==> src/rtl/vliw_pkg.sv <==
// Shared types for the VLIW front end.
// Bundle width, physical address type and the fetch FSM encoding.
package vliw_pkg;
  localparam int NFU = 2;
  localparam int PHYSICAL_ADDRESS_LENGTH = 56;
  localparam int BUNDLE_BITS = NFU * 32;
  localparam int BUNDLE_BYTES = NFU * 4;
  localparam int LINE_OFFSET_BITS = $clog2(BUNDLE_BYTES);

  typedef logic [BUNDLE_BITS-1:0] bundle_t;
  typedef logic [PHYSICAL_ADDRESS_LENGTH-1:0] paddr_t;

  typedef enum logic {
    IDLE = 1'b0,
    REQ  = 1'b1
  } fetch_state_e;

  typedef struct packed {
    paddr_t  addr;
    bundle_t data;
  } fetch_entry_t;

  function automatic paddr_t align_pc(paddr_t a);
    return a & ~paddr_t'((1 << LINE_OFFSET_BITS) - 1);
  endfunction
endpackage

==> src/rtl/fetch_buffer.sv <==
// Synchronous FIFO of fetched bundles with their addresses.
// Pointers carry an extra MSB so full and empty are distinguishable.
module fetch_buffer
  import vliw_pkg::*;
#(
  parameter int DEPTH = 4,
  localparam int AW = $clog2(DEPTH)
) (
  input  logic         clk,
  input  logic         rst,
  input  logic         push,
  input  logic         pop,
  input  logic         flush,
  input  fetch_entry_t wdata,
  output fetch_entry_t rdata,
  output logic         full,
  output logic         empty,
  output logic [AW:0]  count
);
  fetch_entry_t mem_q [DEPTH];
  logic [AW:0] wr_q, wr_d;
  logic [AW:0] rd_q, rd_d;
  logic do_push, do_pop;

  assign count = wr_q - rd_q;
  assign empty = (count == '0);
  assign full  = (count == (AW+1)'(DEPTH));
  assign rdata = mem_q[rd_q[AW-1:0]];

  always_comb begin
    do_pop  = pop & ~empty & ~flush;
    do_push = push & ~flush & (~full | do_pop);
    wr_d = wr_q;
    rd_d = rd_q;
    if (flush) begin
      rd_d = wr_q;
    end else begin
      if (do_push) wr_d = wr_q + 1'b1;
      if (do_pop)  rd_d = rd_q + 1'b1;
    end
  end

  always_ff @(posedge clk or posedge rst) begin
    if (rst) begin
      wr_q <= '0;
      rd_q <= '0;
    end else begin
      wr_q <= wr_d;
      rd_q <= rd_d;
    end
  end

  always_ff @(posedge clk) begin
    if (do_push) mem_q[wr_q[AW-1:0]] <= wdata;
  end
endmodule

==> src/rtl/fetch_unit.sv <==
// VLIW fetch front end: owns the bundle PC, talks to the icache
// and queues returned bundles for decode.
module fetch_unit
  import vliw_pkg::*;
#(
  parameter int BUFFER_DEPTH = 4,
  parameter logic [PHYSICAL_ADDRESS_LENGTH-1:0] RESET_VECTOR = '0
) (
  input  logic                               clk,
  input  logic                               rst,
  input  logic                               redirectValid,
  input  logic [PHYSICAL_ADDRESS_LENGTH-1:0] redirectAddress,
  output logic [PHYSICAL_ADDRESS_LENGTH-1:0] fetchAddress,
  output logic                               doFetch,
  input  logic                               doneFetch,
  input  logic [BUNDLE_BITS-1:0]             fetchData,
  output logic                               bundleValid,
  input  logic                               bundleReady,
  output logic [BUNDLE_BITS-1:0]             bundleData,
  output logic [PHYSICAL_ADDRESS_LENGTH-1:0] bundleAddress
);
  localparam int AW = $clog2(BUFFER_DEPTH);

  fetch_state_e state_q, state_d;
  paddr_t pc_q, pc_d;
  paddr_t pend_addr_q, pend_addr_d;
  paddr_t redir_addr;
  logic armed_q, armed_d;
  logic pend_q, pend_d;
  logic accept, push, pop, load;
  logic full, empty;
  logic [AW:0] count;
  logic [AW+1:0] occ_next;
  fetch_entry_t wentry, head;

  assign doFetch       = (state_q == REQ);
  assign fetchAddress  = pc_q;
  assign accept        = doFetch & armed_q & doneFetch;
  assign push          = accept & ~pend_q & ~redirectValid;
  assign pop           = bundleReady & ~empty;
  assign wentry        = '{addr: pc_q, data: fetchData};
  assign bundleValid   = ~empty;
  assign bundleData    = head.data;
  assign bundleAddress = head.addr;

  fetch_buffer #(.DEPTH(BUFFER_DEPTH)) u_buf (
    .clk   (clk),
    .rst   (rst),
    .push  (push),
    .pop   (pop),
    .flush (redirectValid),
    .wdata (wentry),
    .rdata (head),
    .full  (full),
    .empty (empty),
    .count (count)
  );

  always_comb begin
    redir_addr  = align_pc(redirectAddress);
    pc_d        = pc_q;
    pend_d      = pend_q;
    pend_addr_d = pend_addr_q;
    load        = 1'b0;
    if (redirectValid) occ_next = '0;
    else occ_next = (AW+2)'(count) + (AW+2)'(push) - (AW+2)'(pop);
    // An in-flight miss is never abandoned; redirects wait for its accept.
    unique case (1'b1)
      accept & (redirectValid | pend_q): begin
        pc_d   = redirectValid ? redir_addr : pend_addr_q;
        pend_d = 1'b0;
        load   = 1'b1;
      end
      accept & ~redirectValid & ~pend_q: begin
        pc_d = pc_q + paddr_t'(BUNDLE_BYTES);
        load = 1'b1;
      end
      ~accept & redirectValid & doFetch: begin
        pend_d      = 1'b1;
        pend_addr_d = redir_addr;
      end
      ~accept & redirectValid & ~doFetch: begin
        pc_d = redir_addr;
        load = 1'b1;
      end
      default: ;
    endcase
    state_d = state_q;
    unique case (state_q)
      IDLE: if (~full | pop | redirectValid) state_d = REQ;
      REQ:  if (accept & (occ_next >= (AW+2)'(BUFFER_DEPTH))) state_d = IDLE;
      default: state_d = IDLE;
    endcase
    armed_d = doFetch & (state_d == REQ) & ~load;
  end

  always_ff @(posedge clk or posedge rst) begin
    if (rst) begin
      state_q     <= IDLE;
      pc_q        <= RESET_VECTOR;
      armed_q     <= 1'b0;
      pend_q      <= 1'b0;
      pend_addr_q <= '0;
    end else begin
      state_q     <= state_d;
      pc_q        <= pc_d;
      armed_q     <= armed_d;
      pend_q      <= pend_d;
      pend_addr_q <= pend_addr_d;
    end
  end
endmodule
==> config.mk <==
export PLATFORM = asap7
export DESIGN_NAME = fetch_unit
export DESIGN_NICKNAME = d
export VERILOG_FILES = /design/src/rtl/vliw_pkg.sv /design/src/rtl/fetch_buffer.sv /design/src/rtl/fetch_unit.sv
export SDC_FILE = /design/constraint.sdc
export NUM_CORES = 1
export LEC_CHECK = 0
export BUFFER_PORTS_ARGS = -buffer_cell BUFx4_ASAP7_75t_R
export CAP_MARGIN = 10
export CORE_UTILIZATION = 65
export CORNER = WC
export CTS_CLUSTER_DIAMETER = 25
export DETAILED_ROUTE_END_ITERATION = 7
export GPL_TIMING_DRIVEN = 0
export PLACE_DENSITY = 0.88
export SLEW_MARGIN = 15
export SYNTH_ARGS = -nofsm -noshare
export SYNTH_HDL_FRONTEND = slang
export SYNTH_SLANG_ARGS = --single-unit
==> constraint.sdc <==
# times in ps, capacitances in fF
create_clock -name clk -period 1920 [get_ports clk]
set_input_delay 192 -clock clk [delete_from_list [all_inputs] [get_ports clk]]
set_output_delay 192 -clock clk [all_outputs]
set_load 1 [all_outputs]
# [Word-level counts from Yosys, hierarchy flattened]
# Memory sizes are Yosys's and may differ from the RTL's.
# Index checks and enable logic that the tools add are counted.
[classes] n_lt_le_gt_ge=1 n_eq_ne=1 reduce_logical=6 n_addsub=6 bitwise=29 muxes=12
[op_table] operator="56-bit case mux with 3 select lines" n=1
[op_table] operator="56-bit by 4-bit adder with 56-bit output, second input constant" n=1
[op_table] operator="56-bit two-way mux" n=1
[op_table] operator="1-bit bitwise AND" n=18
[op_table] operator="1-bit NOT" n=7
[op_table] operator="3-bit by 1-bit adder with 3-bit output, second input constant" n=2
[op_table] operator="3-bit two-way mux" n=2
[op_table] operator="1-bit two-way mux" n=5
[op_table] operator="3-bit by 1-bit adder with 4-bit output" n=1
[op_table] operator="4-bit by 3-bit greater-or-equal comparator with 1-bit output, second input constant" n=1
[op_table] operator="4-bit two-way mux" n=1
[op_table] operator="1-bit OR" n=4
[op_table] operator="1-bit case mux with 2 select lines" n=2
[op_table] operator="2-bit nonzero test" n=2
[op_table] operator="4-bit by 1-bit subtractor with 4-bit output" n=1
[op_table] operator="3-bit equality test, second input constant" n=1
[op_table] operator="3-bit zero test" n=1
[op_table] operator="3-bit nonzero test" n=1
[op_table] operator="3-bit OR reduction" n=1
[op_table] operator="3-bit subtractor" n=1
[op_table] operator="2-bit AND reduction" n=1
[word_totals] regBits=118 out_inout_bits=178 word_cells=63 mem_count=1 input_bits=125 ram_bits=480
[memory_table] name="u_buf.mem_q" depth=4 word_bits=120 rd=1 rd_ports_with_merged_regs=0 wr=1 line="fetch_buffer.sv:20" source="fetch_entry_t mem_q [DEPTH];"

# [Logic depth before layout (Yosys ltp)]
[logic_depth] ltp_word=13 depth_mapped=14 mapped_depth_nobuf=9

# [Cells and area by module]
# From an unflattened synthesis, not the netlist that was laid out.
[hier_totals] cells_unflattened=3653 area_unflattened_um2=514.207
[by_module_without_submodules] module="fetch_buffer" n_inst=1 cells_each=2878 area_per_inst_um2=411.375 seq_area_each_um2=142.242
[by_module_without_submodules] module="fetch_unit" n_inst=1 cells_each=775 area_per_inst_um2=102.833 seq_area_each_um2=41.320

# [Worst setup path before layout]
# Ideal clock, no wire load.
[synth_timing] path_kind="reg-to-reg" start="register u_buf.wr_q[1]" end="memory u_buf.mem_q[1][103] (netlist name)" setup_time_ps=28.6 path_stages_with_launch=14 setup_slack_ps=1190.3 n_path_buf=6 synth_period_minus_slack_ps=729.7 required_time_ps=1891.4 t_arrival_ps=701.1 cell_sequence="DFFASRHQNx1 BUFx2 INVx1 BUFx2 BUFx2 FAx1 XNOR2x2 XOR2x2 OA211x2 BUFx2 NAND2x1 BUFx2 BUFx2 OA21x2"
[synth_between] elab_chain_len=10 elab_cells_between_ends=12 classes_between="add/sub (1); eq/ne (1); mux (2); bitwise (7); reduce/logical (1)"
[synth_lines] element="start: declaration" line="fetch_buffer.sv:21" source="logic [AW:0] wr_q, wr_d;"
[synth_lines] element="start signal: assignment" line="fetch_buffer.sv:48" source="wr_q <= wr_d;"
[synth_lines] element="3-bit subtractor" line="fetch_buffer.sv:25" source="assign count = wr_q - rd_q;"
[synth_lines] element="3-bit zero test" line="fetch_buffer.sv:26" source="assign empty = (count == '0);"
[synth_lines] element="1-bit NOT" line="fetch_buffer.sv:31, fetch_unit.sv:40"
[synth_lines] element="1-bit bitwise AND" line="fetch_unit.sv:40" source="assign pop = bundleReady & ~empty;"
[synth_lines] element="1-bit bitwise AND (2 in a row)" line="fetch_buffer.sv:31" source="do_pop = pop & ~empty & ~flush;"
[synth_lines] element="1-bit OR" line="fetch_buffer.sv:32" source="do_push = push & ~flush & (~full | do_pop);"
[synth_lines] element="1-bit bitwise AND" line="fetch_buffer.sv:32"
[synth_lines] element="1-bit two-way mux" line="fetch_buffer.sv:54" source="if (do_push) mem_q[wr_q[AW-1:0]] <= wdata;"
[synth_lines] element="1-bit two-way mux (implied by the code)" line="fetch_buffer.sv:54"
[synth_lines] element="end: declaration" line="fetch_buffer.sv:20"
# Several ways; a longest one is shown, not always the timed one.

# [Worst setup path in the final report]
[layout_timing] start="register u_buf.wr_q[1]" end="memory u_buf.mem_q[1][87] (netlist name)"
# The elaborated chain is that of the path after synthesis.

==> flow_metrics.tcl <==
set metrics [dict create \
    power_frac_comb_pct 48.3 \
    power-per-cell-area_mw_per_mm2 3469 \
    status "finished clean" \
    ios 303 \
    min-delay-start "u_buf.mem_q[2][72]$_DFFE_PP_" \
    numCtsBuffers 34 \
    pwr-share-clk_pct 13.4 \
    grt_pass1_vias 27990 \
    die_x_um 27.02 \
    insertion_delay_ps 135 \
    maxSlewViolCount 0 \
    path_buf_inv 7 \
    drtIter0Drc 656 \
    fin_ws_ps 998.9 \
    internal_power_mw 1.052 \
    netlist_top_cells_area "DFFHQNx1, AO21x1, DFFASRHQNx1" \
    synth_ff_type "DFFHQNx1" \
    tns_ps 0 \
    cp.required_ps 2026 \
    die_h_um 27.02 \
    drive_gt1_share_pct 33.31 \
    via_per_inst 8.039 \
    clockBufferDepth 3 \
    reg2reg_depth 13 \
    synth_commonest_cells "AO21x1, DFFHQNx1, NAND2x1" \
    fin_crit_ps 921.1 \
    grt_overflow_total 0 \
    grt_max_degree 33 \
    min-delay-path-class "flop to flop" \
    place_congestion 0.6281 \
    critical_path.cell_chain "BUFx2, INVx1, BUFx2, BUFx2, FAx1, XNOR2x2, XOR2x2, OA211x2, BUFx2, NAND2x1, BUFx2, BUFx2, OA21x2" \
    finalNetCount 3729 \
    tightest_slew_ps 186.4 \
    hold_slack_ps 75.66 \
    grt_usage_pct 16.49 \
    clock-skew-final_ps 14.54 \
    setup.worst_path.class "flop to flop" \
    ys_types 42 \
    critical-path-slowest-cell "BUFx2" \
    post-place-ws_ps 1028 \
    hold_depth 1 \
    synth-seq-cells 583 \
    netlist_instances 3153 \
    cp-end-kind "flop" \
    async_flop_share_pct 19.73 \
    cp_common_cell "BUFx2" \
    fin_crit_sh_pct 47.97 \
    synthDominantCellAreaShare_pct 33.53 \
    clk_pin_slew_worst_paths_ps 25 \
    max_cap_violations 0 \
    fmax_mhz 1086 \
    dieArea_um2 730.2 \
    p_seq_share_pct 38.4 \
    cp_max_fo 10 \
    num_vias 30650 \
    place_inst 3751 \
    rsz0062_at_grt "false" \
    rows 92 \
    finalInstanceArea_um2 463.0 \
    numPortBuffers 292 \
    dp_hpwl_um 7632 \
    ir_drop_mv 1.180 \
    p_leak_nw 5294 \
    grt_pass1_wl_um 15440 \
    ys_seq_area_share_pct 44.24 \
    cp.arrival_ps 1027 \
    r2r_end "u_buf.mem_q[1][87]$_DFFE_PP_" \
    start_util_pct 65.68 \
    cp_top_family "buffers and inverters" \
    regToRegSetupSlack_ps 999 \
    layoutNonFillerInstCount 3813 \
    htreeDepth 2 \
    finalSetupViolations 0 \
    first_pass_iters 6 \
    r2r-start "u_buf.wr_q[1]$_DFFE_PP0P_" \
    cts_tree "done" \
    wl_per_cell_um 2.694 \
    yosysMostFrequentCell "AO21x1" \
    p_sw_share_pct 34.14 \
    slew_headroom_pct 41.75 \
    hold_buffers 0 \
    timing_hold_violations_final 0 \
    clock_sinks 583 \
    cts_setup_buffers 0 \
    core_um2 619.7 \
    area_delta_synth_final_pct 13.75 \
    cts_resized 0 \
    yosysWarningCount 1 \
    worstSetupStartpointType "flop" \
    detail-route-antenna-nets 0 \
    post-route-util_pct 74.71 \
    p_total_mw 1.606 \
    critPathMaxStageDelay_ps 93 \
    hold_end "u_buf.mem_q[2][72]$_DFFE_PP_" \
    drc_errors 0 \
    clockRootBuffer "BUFx8" \
    diodes 0 \
    syn_area_um2 407.0 \
    placed_area_um2 448.4 \
    power_switching_mw 0.5483 \
    post_synth.cell_area_avg_um2 0.1291 \
    drt_wl_total_um 10270 \
    yosys.area.top_type "DFFHQNx1" \
]
routing by layer:
metal  wire length [µm]  global-route usage [%]
M2                 3166                   36.64
M3                 5212                   35.43
M4                 1591                   5.129
M5                  291                   2.897
M6                   10                  0.1018
M7                    0                       0
power groups by stage:
stage / logic [mW] / registers (mW) / clock network (mW)
4_1_cts: 0.771 / 0.615 / 0.214
5_1_grt: 0.805 / 0.623 / 0.222
6_report: 0.775 / 0.616 / 0.215
3_5_place_dp: 0.766 / 0.625 / 0
3_3_place_gp: 0.755 / 0.622 / 0
2_1_floorplan: 0.556 / 0.613 / 0
registers in the layout (all words and copies together) (netlist names):
register / cells
u_buf.wr_q: 3
doFetch: 1
u_buf.mem_q: 468
pend_addr_q: 53
fetchAddress: 53
pend_q: 1
armed_q: 1
u_buf.rd_q: 3
area by class of cell:
class                   count  area (µm²)
flip-flops and latches    583       180.1
multi-input cells        2050       196.3
repair buffers            295       30.76
well taps                 184       5.365
fillers                  2956       156.7
clock inverters            14       1.618
tie cells                 121       5.293
plain buffers             262       19.39
inverters                 256       11.26
clock buffers              48       12.96
worst reg2reg max path: stages (launching register included):
cell and delay (ps):
DFFASRHQNx1 85, BUFx2 55, INVx1 62, BUFx2 72
BUFx2 69, FAx1 47, XNOR2x2 57, XOR2x2 50
OA211x2 51, BUFx2 45, NAND2x1 72, BUFx2 95
BUFx2 84, OA21x2 51
layout by cell type, fill, tap and decap left out, types with 31 or more instances in the layout:
cell type    Yosys  final
AO21x1         504    504
AOI21x1         65     65
OR2x2           68     68
NAND2x1        372    372
AND2x2         127    127
INVx1          255    254
OA211x2        137    137
OA21x2         241    241
NOR2x1         235    235
OAI21x1         78     78
DFFHQNx1       468    468
BUFx4            0    293
TIEHIx1          1    115
BUFx16f          0     35
BUFx2          252    256
OR3x1           31     31
DFFASRHQNx1    115    115
AND3x1          73     73
cells by family (layout without fill, tap and decap cells):
logic type	count (synthesis)	after routing	share of synthesized area, %
other	2	121	0.02149
adder cells (fa/ha/maj)	1	1	0.05015
AO/OA/AOI/OAI	1088	1088	27.05
flip-flops	583	583	44.24
AND/OR/NAND/NOR	951	951	20.73
XOR/XNOR	10	10	0.3940
buffers and inverters	518	875	7.519
worst max path at each step:
stage	start	to	cells after the start
floorplan	rst	armed_q$_DFF_PP0_	1
global placement	rst	fetchAddress[35]$_DFFE_PP0P_	2
detailed placement	u_buf.wr_q[1]$_DFFE_PP0P_	u_buf.mem_q[1][110]$_DFFE_PP_	13
CTS	u_buf.wr_q[1]$_DFFE_PP0P_	bundleValid	9
global route	u_buf.wr_q[1]$_DFFE_PP0P_	bundleValid	9
finish	u_buf.wr_q[1]$_DFFE_PP0P_	u_buf.mem_q[1][87]$_DFFE_PP_	13
Note: power is estimated with default switching activity, not from simulation.
